--- src/rtl/music_note_player_if.sv ---
// Control/bus bundle between game control, address counter / melody ROM and the note player.
// master = game control plus counter/ROM side, slave = music_note_player.
interface music_note_player_if;
    logic        play;
    logic        stop;
    logic [2:0]  seg_sel;
    logic        addr_finish;
    logic [15:0] rom_data;
    logic        addr_en;
    logic [30:0] mode;
    logic        buzzer;
    logic [15:0] note;
    logic        busy;
    logic        done;

    modport master (
        output play, stop, seg_sel, addr_finish, rom_data,
        input  addr_en, mode, buzzer, note, busy, done
    );

    modport slave (
        input  play, stop, seg_sel, addr_finish, rom_data,
        output addr_en, mode, buzzer, note, busy, done
    );
endinterface

--- src/rtl/music_note_player.sv ---
// Melody player: primes the address counter, fetches ROM words and plays each as a beat-timed square-wave tone.
// Define LOOP_PLAY_EN to add a loop input that restarts the segment instead of finishing.
module music_note_player #(
    parameter int BEAT_CYCLES = 12_500_000,
    parameter int TICK_DIV    = 50,
    parameter int ROM_LAT     = 1
) (
    input  logic clk,
    input  logic rst,
`ifdef LOOP_PLAY_EN
    input  logic loop,
`endif
    music_note_player_if.slave bus
);
    localparam int BEAT_W = (BEAT_CYCLES > 1) ? $clog2(BEAT_CYCLES) : 1;
    localparam int TICK_W = (TICK_DIV > 1) ? $clog2(TICK_DIV) : 1;
    localparam logic [BEAT_W-1:0] BEAT_LAST  = BEAT_W'(BEAT_CYCLES - 1);
    localparam logic [TICK_W-1:0] TICK_LAST  = TICK_W'(TICK_DIV - 1);
    localparam logic [1:0]        FETCH_LAST = 2'(ROM_LAT);

    localparam logic [2:0] S_IDLE  = 3'd0;
    localparam logic [2:0] S_PRIME = 3'd1;
    localparam logic [2:0] S_FETCH = 3'd2;
    localparam logic [2:0] S_PLAY  = 3'd3;
    localparam logic [2:0] S_DONE  = 3'd4;

    logic [2:0]        r_state;
    logic              r_prime_cnt;
    logic [1:0]        r_fetch_cnt;
    logic [BEAT_W-1:0] r_beat_cnt;
    logic [3:0]        r_beat_idx;
    logic [TICK_W-1:0] r_tick_cnt;
    logic [11:0]       r_half_cnt;
    logic              r_last_flag;
    logic              r_buzzer;
    logic [15:0]       r_note;
    logic [2:0]        r_mode;

    logic w_loop;
    logic w_play_last;
    logic w_half_last;

`ifdef LOOP_PLAY_EN
    assign w_loop = loop;
`else
    assign w_loop = 1'b0;
`endif

    assign w_play_last = (r_state == S_PLAY) && (r_beat_cnt == BEAT_LAST)
                         && (r_beat_idx == r_note[15:12]);
    assign w_half_last = (r_half_cnt == (r_note[11:0] - 12'd1));

    // The in-play advance strobe lands on the final PLAY cycle so the next fetch overlaps nothing.
    assign bus.addr_en = (r_state == S_PRIME) || (w_play_last && !r_last_flag);
    assign bus.mode    = {28'd0, r_mode};
    assign bus.buzzer  = r_buzzer;
    assign bus.note    = r_note;
    assign bus.busy    = (r_state == S_PRIME) || (r_state == S_FETCH) || (r_state == S_PLAY);
    assign bus.done    = (r_state == S_DONE);

    // NOTE: non-blocking assignments keep every register sampling pre-edge values, independent of statement order.
    always_ff @(posedge clk or posedge rst) begin
        if (rst) begin
            r_state     <= S_IDLE;
            r_prime_cnt <= 1'b0;
            r_fetch_cnt <= 2'd0;
            r_beat_cnt  <= '0;
            r_beat_idx  <= 4'd0;
            r_tick_cnt  <= '0;
            r_half_cnt  <= 12'd0;
            r_last_flag <= 1'b0;
            r_buzzer    <= 1'b0;
            r_note      <= 16'd0;
            r_mode      <= 3'd0;
        end else if (bus.stop) begin
            r_state  <= S_IDLE;
            r_buzzer <= 1'b0;
        end else begin
            case (r_state)
                S_IDLE, S_DONE: begin
                    if (bus.play) begin
                        r_mode      <= bus.seg_sel;
                        r_prime_cnt <= 1'b0;
                        r_state     <= S_PRIME;
                    end
                end
                S_PRIME: begin
                    r_prime_cnt <= 1'b1;
                    if (r_prime_cnt) begin
                        r_fetch_cnt <= 2'd0;
                        r_state     <= S_FETCH;
                    end
                end
                S_FETCH: begin
                    if (r_fetch_cnt == FETCH_LAST) begin
                        r_note      <= bus.rom_data;
                        r_last_flag <= bus.addr_finish;
                        r_beat_cnt  <= '0;
                        r_beat_idx  <= 4'd0;
                        r_tick_cnt  <= '0;
                        r_half_cnt  <= 12'd0;
                        r_buzzer    <= 1'b0;
                        r_state     <= S_PLAY;
                    end else begin
                        r_fetch_cnt <= r_fetch_cnt + 2'd1;
                    end
                end
                S_PLAY: begin
                    if (w_play_last) begin
                        r_buzzer <= 1'b0;
                        if (!r_last_flag) begin
                            r_fetch_cnt <= 2'd0;
                            r_state     <= S_FETCH;
                        end else if (w_loop) begin
                            r_prime_cnt <= 1'b0;
                            r_state     <= S_PRIME;
                        end else begin
                            r_state <= S_DONE;
                        end
                    end else begin
                        if (r_beat_cnt == BEAT_LAST) begin
                            r_beat_cnt <= '0;
                            r_beat_idx <= r_beat_idx + 4'd1;
                        end else begin
                            r_beat_cnt <= r_beat_cnt + 1'b1;
                        end
                        if (r_tick_cnt == TICK_LAST) begin
                            r_tick_cnt <= '0;
                            // A zero half-period is a rest: the tone never toggles.
                            if (r_note[11:0] != 12'd0) begin
                                if (w_half_last) begin
                                    r_half_cnt <= 12'd0;
                                    r_buzzer   <= ~r_buzzer;
                                end else begin
                                    r_half_cnt <= r_half_cnt + 12'd1;
                                end
                            end
                        end else begin
                            r_tick_cnt <= r_tick_cnt + 1'b1;
                        end
                    end
                end
                default: r_state <= S_IDLE;
            endcase
        end
    end
endmodule

--- src/flat_wrapper.sv ---
// flat-port wrapper written by rule: the top's interface ports become plain ports
module music_note_player_flat 
#(
    parameter int BEAT_CYCLES = 12_500_000,
    parameter int TICK_DIV    = 50,
    parameter int ROM_LAT     = 1
)
  (clk, rst, bus_play, bus_stop, bus_seg_sel, bus_addr_finish, bus_rom_data, bus_addr_en, bus_mode, bus_buzzer, bus_note, bus_busy, bus_done);
  music_note_player_if bus_i ();
  input  logic clk;
  input  logic rst;
  input wire logic [$bits(bus_i.play)-1:0] bus_play;
  input wire logic [$bits(bus_i.stop)-1:0] bus_stop;
  input wire logic [$bits(bus_i.seg_sel)-1:0] bus_seg_sel;
  input wire logic [$bits(bus_i.addr_finish)-1:0] bus_addr_finish;
  input wire logic [$bits(bus_i.rom_data)-1:0] bus_rom_data;
  output wire logic [$bits(bus_i.addr_en)-1:0] bus_addr_en;
  output wire logic [$bits(bus_i.mode)-1:0] bus_mode;
  output wire logic [$bits(bus_i.buzzer)-1:0] bus_buzzer;
  output wire logic [$bits(bus_i.note)-1:0] bus_note;
  output wire logic [$bits(bus_i.busy)-1:0] bus_busy;
  output wire logic [$bits(bus_i.done)-1:0] bus_done;
  assign bus_i.play = bus_play;
  assign bus_i.stop = bus_stop;
  assign bus_i.seg_sel = bus_seg_sel;
  assign bus_i.addr_finish = bus_addr_finish;
  assign bus_i.rom_data = bus_rom_data;
  assign bus_addr_en = bus_i.addr_en;
  assign bus_mode = bus_i.mode;
  assign bus_buzzer = bus_i.buzzer;
  assign bus_note = bus_i.note;
  assign bus_busy = bus_i.busy;
  assign bus_done = bus_i.done;
  music_note_player #(.BEAT_CYCLES(BEAT_CYCLES), .TICK_DIV(TICK_DIV), .ROM_LAT(ROM_LAT)) u_core (.clk(clk), .rst(rst), .bus(bus_i));
endmodule
--- config.mk ---
export PLATFORM = asap7
export DESIGN_NAME = music_note_player_flat
export DESIGN_NICKNAME = d
export VERILOG_FILES = /design/src/rtl/music_note_player_if.sv /design/src/rtl/music_note_player.sv /design/src/flat_wrapper.sv
export SDC_FILE = /design/constraint.sdc
export NUM_CORES = 1
export LEC_CHECK = 0
export CAP_MARGIN = 20
export CORE_ASPECT_RATIO = 1.1
export CORE_UTILIZATION = 45
export CORNER = BC
export CTS_CLUSTER_DIAMETER = 8
export DETAILED_ROUTE_END_ITERATION = 10
export DONT_BUFFER_PORTS = 1
export HOLD_SLACK_MARGIN = 3.0
export SETUP_SLACK_MARGIN = 15.0
export SLEW_MARGIN = 20
export SYNTH_ARGS = -nofsm -noshare
export SYNTH_HDL_FRONTEND = slang
export SYNTH_SLANG_ARGS = --single-unit
--- constraint.sdc ---
# times in ps, capacitances in fF
create_clock -name clk -period 250 [get_ports clk]
set_input_delay 50 -clock clk [delete_from_list [all_inputs] [get_ports clk]]
set_output_delay 50 -clock clk [all_outputs]
set_load 1 [all_outputs]
==> results of run 1 <==
-- cell usage in the layout, fill, tap and decap left out, types with 13 or more instances in the layout --
cell type	Yosys	layout
BUFx2	46	20
OAI21x1	25	25
NAND2x1	37	35
BUFx3	0	84
TIELOx1	1	28
XNOR2x2	20	20
AO21x1	14	13
BUFx6f	3	14
INVx1	48	44
DFFASRHQNx1	73	73
AND3x1	31	30
AND2x2	24	22
OR3x1	22	22
TIEHIx1	1	73
OA21x2	38	38
OR5x1	14	14
-- report_power, final --
group | internal [mW] | switching [mW]
Clock | 0.220 | 0.148
Sequential | 0.570 | 0.140
Combinational | 0.654 | 0.506
-- critical path: cells and delay by family, from the launching register on --
family,cells,cell delay (ps)
buf+inv,1,17
simple gates,4,96
flops,1,47
compound gates,1,20
-- metal layers --
layer | vias up | track usage | wire length (um)
M7 | - | 0 | 0
M6 | 0 | 0 | 0
M5 | 0 | 0.03080 | 47
M4 | 46 | 0.02804 | 141
M3 | 279 | 0.1693 | 642
M2 | 2668 | 0.2054 | 525
M1 | 1875 | - | -
-- registers in the layout (all words and copies together), names as in the netlist --
| name | flops |
|---|---|
| u_core.r_mode | 3 |
| u_core.r_last_flag | 1 |
| u_core.r_beat_cnt | 24 |
| u_core.r_prime_cnt | 1 |
| u_core.bus.note | 16 |
| u_core.r_state | 3 |
| u_core.r_fetch_cnt | 2 |
| u_core.r_half_cnt | 12 |
| u_core.r_tick_cnt | 6 |
| u_core.bus.buzzer | 1 |
| u_core.r_beat_idx | 4 |
-- timing repair --
| action | in CTS | in global routing |
|---|---|---|
| cloned | 2 | 0 |
| setup endpoints to repair | 47 | 52 |
| pin swaps | 37 | 19 |
| setup buffers | 17 | 4 |
| hold endpoints to repair | 17 | 3 |
| resized for setup | 22 | 3 |
| hold buffers | 17 | 3 |
-- per-stage QoR --
step	std cells	hold WS [ps]	power, mW
2_1_floorplan	577	41.93	1.561
3_3_place_gp	699	46.50	1.781
3_5_place_dp	699	45.97	1.795
4_1_cts	750	3.148	2.231
5_1_grt	757	3.508	2.318
6_report	757	5.433	2.238
-- logic make-up (layout without fill, tap and decap cells) --
kind of cell | count (synthesis) | after routing | share of synthesized area
AO/OA/AOI/OAI | 100 | 101 | 0.1707
buffers and inverters | 97 | 182 | 0.08809
XOR/XNOR | 32 | 32 | 0.07676
other | 2 | 101 | 0.001308
AND/OR/NAND/NOR | 174 | 174 | 0.2492
flip-flops | 73 | 73 | 0.4139
-- layout make-up --
type,instances,area [um^2],share of cell area
multi-input combinational,307,34.55,0.4081
sequential,73,27.67,0.3268
timing repair buffer,119,10.96,0.1295
tie,101,4.418,0.05217
tap,94,2.741,0.03237
inverter,48,2.187,0.02583
clock buffer,15,2.143,0.02531
-- worst max-delay path by stage --
stage	from	end	slack, ps
2_1_floorplan	u_core.r_beat_cnt[0]$_DFFE_PP0P_	u_core.r_beat_cnt[19]$_DFFE_PP0P_	-31
3_3_place_gp	u_core.r_beat_cnt[4]$_DFFE_PP0P_	u_core.r_beat_cnt[20]$_DFFE_PP0P_	-10
3_5_place_dp	u_core.r_beat_cnt[4]$_DFFE_PP0P_	u_core.r_beat_cnt[20]$_DFFE_PP0P_	-13
4_1_cts	u_core.r_beat_cnt[0]$_DFFE_PP0P_	bus_addr_en	-29
5_1_grt	u_core.r_beat_cnt[1]$_DFFE_PP0P_	bus_addr_en	-37
6_report	u_core.r_beat_cnt[1]$_DFFE_PP0P_	bus_addr_en	-28
==> impl_metrics.csv, run 1 <==
group,metric,value,unit
die,initial_utilization,0.4560,
clock_network,clkTransAtPathRegs,18,ps
setup_path,reg2reg_to,"u_core.r_beat_cnt[20]$_DFFE_PP0P_",
sta,max_freq,3.597,GHz
yosys,yosysMostFrequentCell,"DFFASRHQNx1",
placed_design,placed_area,77.84,um^2
sta,relSlewSlack,0.6270,
sta,tightest_slew,119.4,ps
sta,period_minus_slack,278.0,ps
setup_path,cpMostUsedCell,"OR5x1",
yosys,async_reset_ff_frac,1.000,
clock_network,clkLatencyLatePin,48,ps
sta,setup_violations,29,
setup_path,r2r-start,"u_core.r_beat_cnt[1]$_DFFE_PP0P_",
placed_design,port_buffers,0,
yosys,ys_ff_latch,73,
drt,drt_first_pass_iters,4,
sta,fin_tns_setup,-231.9,ps
die,row_count,47,
global_route,gr-total-overflow,0,
placed_design,gp_congestion,0.5845,
job,cap_viol_max_count,0,
placed_design,hpwl,1018,um
setup_path,rr_worst_depth,9,
setup_path,crit_chain,"OR5x1 > OR5x1 > BUFx3 > NOR3x2 > AND2x4 > AO32x1",
setup_path,max_stage_delay,47,ps
yosys,yosys.area.top_type,"DFFASRHQNx1",
finish,n_fill_cell,800,
sta,timing.final.ws_setup,-27.97,ps
placed_design,pre_cts_ws,-12.74,ps
yosys,yosysUniqueCellTypes,32,
setup_path,critPathKind,"flip-flop to primary output",
sta,final_min_period_over_clock_period,1.112,
sta,rsz0062_at_grt,"true",
outcome,outcome,"finished, violations left",
die,core_region_area,146.6,um^2
outcome,violations,"setup timing",
sta,maxSlewViolCount,0,
setup_path,slowest_stage,"DFFASRHQNx1",
drt,drtIter0Drc,73,
setup_path,arrival,228,ps
min_path,hold_class,"input port to async pin",
setup_path,worstSetupStartpointType,"flip-flop",
clock_network,cts.path.max_buffers,2,
finish,utilization,0.5775,
finish,nets,683,
sta,finalClockSkew,2.988,ps
die,die_area,201.4,um^2
yosys,synthTopCellsByArea,"DFFASRHQNx1 (41%), OA21x2 (5.8%), BUFx2 (5.0%), NAND2x1 (4.8%), XNOR2x2 (4.8%)",
clock_network,cts-root-buf,"BUFx4",
die,die_h,14.78,um
setup_path,critPathMaxFanout,3,
clock_network,cts_inserted_buffers,9,
yosys,ys.flop_type,"DFFASRHQNx1",
clock_network,htree_levels,3,
global_route,grt_usage,0.08807,
setup_path,cp.required,200,ps
yosys,syn_area_per_cell,0.1399,um^2
yosys,syn_area,66.86,um^2
yosys,synth_top_area_share,0.4139,
global_route,grt_pass1_wl,2228,um
clock_network,cts_tree,"built",
drt,via_count,4868,
drt,drc,0,
finish,drive_gt1_frac,0.4057,
yosys,ys_seq_area_frac,0.4139,
yosys,synthTopCellsByCount,"DFFASRHQNx1 (73), INVx1 (48), BUFx2 (46), OA21x2 (38), NAND2x1 (37)",
power_and_ir_drop,p_leak,49.45,nW
global_route,grt_max_degree,51,
drt,viasPerCell,6.431,
setup_path,cp-end-kind,"primary output",
sta,hold_viol,0,
global_route,grt_pass1_vias,4648,
drt,totalWireLength,1357,um
power_and_ir_drop,peakVddDrop,0.005905,V
yosys,ys.warnings.count,1,
drt,ant_nets,0,
finish,num_antenna_cells,0,
finish,finish.instance_area,84.68,um^2
drt,wl_per_cell,1.793,um
die,ios,75,
power_and_ir_drop,power_density,26430,mW/mm^2
setup_path,ff2ff_setup_slack,-21,ps
die,dieWidth,13.62,um
finish,areaGrowthSynthToFinish,26.65,%
yosys,synthesis.instances,478,
clock_network,numClockSinks,73,
Power figures use the tool's default switching activity.
==> run 2: changes to the inputs <==
Settings changed: ABC_AREA set to 1.
==> run 2 against run 1 <==
Against the previous run:
- the run still ends with setup timing unresolved
- via count increased by 6.4%
- critical path depth grew 2
- cell count grew 13%
- register-to-register slack improved by 27 ps
- final area rose by 7.6%
- clock-buffer cell count did not move
- clock skew increased by 0.24 ps
- clock power fell by 9.3%
- setup slack better by 11 ps
- utilization decreased by 0.54 points
- routed wire length grew 10%
- critical path type unchanged
- largest cell class unchanged
==> impl_metrics.csv, run 2 <==
group,metric,value,unit
yosys,yosysUniqueCellTypes,36,
sta,maxSlewViolCount,0,
global_route,grt_pass1_vias,5061,
clock_network,cts_inserted_buffers,9,
sta,rsz0062_at_grt,"true",
placed_design,hpwl,1126,um
yosys,synthTopCellsByArea,"DFFASRHQNx1 (38%), NOR2x1 (10%), NAND2x1 (5.7%), INVx1 (5.5%), AO21x1 (5.2%)",
sta,timing.final.ws_setup,-16.90,ps
clock_network,clkTransAtPathRegs,18,ps
min_path,hold_class,"input port to flip-flop",
sta,relSlewSlack,0.6643,
yosys,syn_area,72.54,um^2
drt,drc,0,
sta,tightest_slew,107.4,ps
setup_path,r2r-start,"u_core.bus.note[1]$_DFFE_PP0P_",
clock_network,numClockSinks,73,
finish,num_antenna_cells,0,
finish,finish.instance_area,91.14,um^2
clock_network,cts-root-buf,"BUFx4",
drt,drt_first_pass_iters,4,
setup_path,cp.required,200,ps
global_route,gr-total-overflow,0,
finish,fin_cells,856,
global_route,grt_usage,0.08871,
clock_network,clkLatencyLatePin,48,ps
sta,finalClockSkew,3.224,ps
yosys,synthTopCellsByCount,"INVx1 (92), NOR2x1 (86), DFFASRHQNx1 (73), NAND2x1 (47), AO21x1 (43)",
finish,largest-register,"u_core.r_beat_cnt",
global_route,grt_pass1_wl,2408,um
die,ios,75,
finish,final_cell_mix,"INVx1 (84), BUFx3 (79), NOR2x1 (78)",
clock_network,htree_levels,3,
drt,m2_length,521,um
die,core_region_area,159.3,um^2
job,cap_viol_max_count,0,
sta,max_freq,3.747,GHz
yosys,synth_top_area_share,0.3815,
yosys,synthesis.instances,567,
finish,drive_gt1_frac,0.2995,
yosys,syn_area_per_cell,0.1279,um^2
drt,drtIter0Drc,78,
yosys,ys.warnings.count,1,
drt,dr_wl_m3,806,um
sta,hold_viol,0,
finish,nets,777,
drt,totalWireLength,1499,um
power_and_ir_drop,peakVddDrop,0.005291,V
clock_network,cts_tree,"built",
placed_design,placed_cells,774,
die,die_area,216.0,um^2
die,initial_utilization,0.4553,
yosys,ys_seq_area_frac,0.3815,
drt,ant_nets,0,
global_route,grt_max_degree,30,
sta,setup_violations,1,
placed_design,placed_area,81.90,um^2
placed_design,port_buffers,0,
drt,viasPerCell,6.050,
placed_design,gp_congestion,0.5290,
yosys,ys_ff_latch,73,
drt,via_count,5179,
outcome,violations,"setup timing",
clock_network,cts.path.max_buffers,2,
setup_path,cp-end-kind,"primary output",
min_path,min_from,"bus_stop",
finish,largest_register_ffs,24,
drt,wl_m4,97,um
die,row_count,49,
outcome,outcome,"finished, violations left",
setup_path,arrival,217,ps
sta,period_minus_slack,266.9,ps
yosys,ys.flop_type,"DFFASRHQNx1",
sta,final_min_period_over_clock_period,1.068,
setup_path,worstSetupStartpointType,"flip-flop",
drt,wl_per_cell,1.751,um
setup_path,crit_start,"u_core.r_beat_cnt[13]$_DFFE_PP0P_",
finish,final_common_cell,"INVx1",
sta,fin_tns_setup,-16.90,ps
power_and_ir_drop,power_density,24580,mW/mm^2
die,die_h,15.32,um
yosys,async_reset_ff_frac,1.000,
placed_design,pre_cts_ws,1.287,ps
yosys,yosysMostFrequentCell,"INVx1",
power_and_ir_drop,p_leak,50.48,nW
setup_path,critPathMaxFanout,3,
finish,areaGrowthSynthToFinish,25.65,%
die,dieWidth,14.11,um
setup_path,critPathKind,"flip-flop to primary output",
yosys,yosys.area.top_type,"DFFASRHQNx1",
## run 2: cell families (layout without fill, tap and decap cells)
kind of cell | after synthesis | in the layout | share of synthesized area
buffers and inverters | 132 | 223 | 0.09769
other | 2 | 101 | 0.001206
flip-flops | 73 | 73 | 0.3815
AO/OA/AOI/OAI | 106 | 106 | 0.1550
XOR/XNOR | 29 | 29 | 0.06432
AND/OR/NAND/NOR | 225 | 226 | 0.3003
## run 2: critical path, cell delays in order (launching register included)
cell	delay, ps
DFFASRHQNx1	46
INVx1	13
AND4x1	26
NAND3x1	11
NOR2x1	11
NAND2x1	9
BUFx3	16
OR3x1	24
NAND2x1	11
## run 2: repair_timing
action / 4_1_cts / 5_1_grt
endpoints found under the hold margin: 20 / 0
gates resized for setup: 21 / 16
setup buffers: 35 / 9
gates cloned: 2 / 0
pin swaps: 34 / 31
endpoints found under the setup margin: 29 / 36
hold buffers: 20 / 0
## run 2: worst paths after layout
path | to | slack (ps) | depth (start not counted)
worst min register to register | u_core.r_prime_cnt$_DFFE_PP0P_ | 37 | 1
worst max register to register | u_core.r_half_cnt[3]$_DFFE_PP0P_ | 6 | 12
worst min-delay path | u_core.r_prime_cnt$_DFFE_PP0P_ | 7 | 2
min in group asynchronous | u_core.bus.note[1]$_DFFE_PP0P_ | 11 | 1
max in group asynchronous | u_core.r_state[1]$_DFFE_PP0P_ | 173 | 2
worst max-delay path | bus_addr_en | -17 | 8
## run 2: power by group
part,total [mW],switching (mW),internal [mW],leakage (nW)
logic,1.30,0.685,0.615,41.2
registers,0.608,0.108,0.500,7.75
clock network,0.333,0.154,0.178,1.51
total,2.24,0.947,1.29,50.5
## run 2: stage by stage
stage	hold slack, ps	utilization	total power [mW]
2_1_floorplan	35.02	-	1.563
4_1_cts	4.646	0.5629	2.231
5_1_grt	3.263	0.5721	2.328
6_report	6.729	0.5721	2.240
3_5_place_dp	36.29	0.5140	1.755
3_3_place_gp	35.88	0.5140	1.745
## run 2: final cells by class
cell class	instances	area, um^2
fillers	877	68.18
multi-input cells	361	39.58
flip-flops and latches	73	27.67
repair buffers	113	10.41
tie cells	101	4.418
inverters	94	4.301
well taps	98	2.858
clock buffers	15	1.823
clock inverters	1	0.07290
## run 2: routing by layer
| metal | vias up | part of all wire | GRT usage |
|---|---|---|---|
| M3 | 233 | 0.54 | 0.1960 |
| M6 | 0 | 0 | 0 |
| M7 | - | 0 | 0 |
| M1 | 2041 | - | - |
| M4 | 73 | 0.065 | 0.02049 |
| M5 | 0 | 0.049 | 0.03499 |
| M2 | 2832 | 0.35 | 0.1783 |
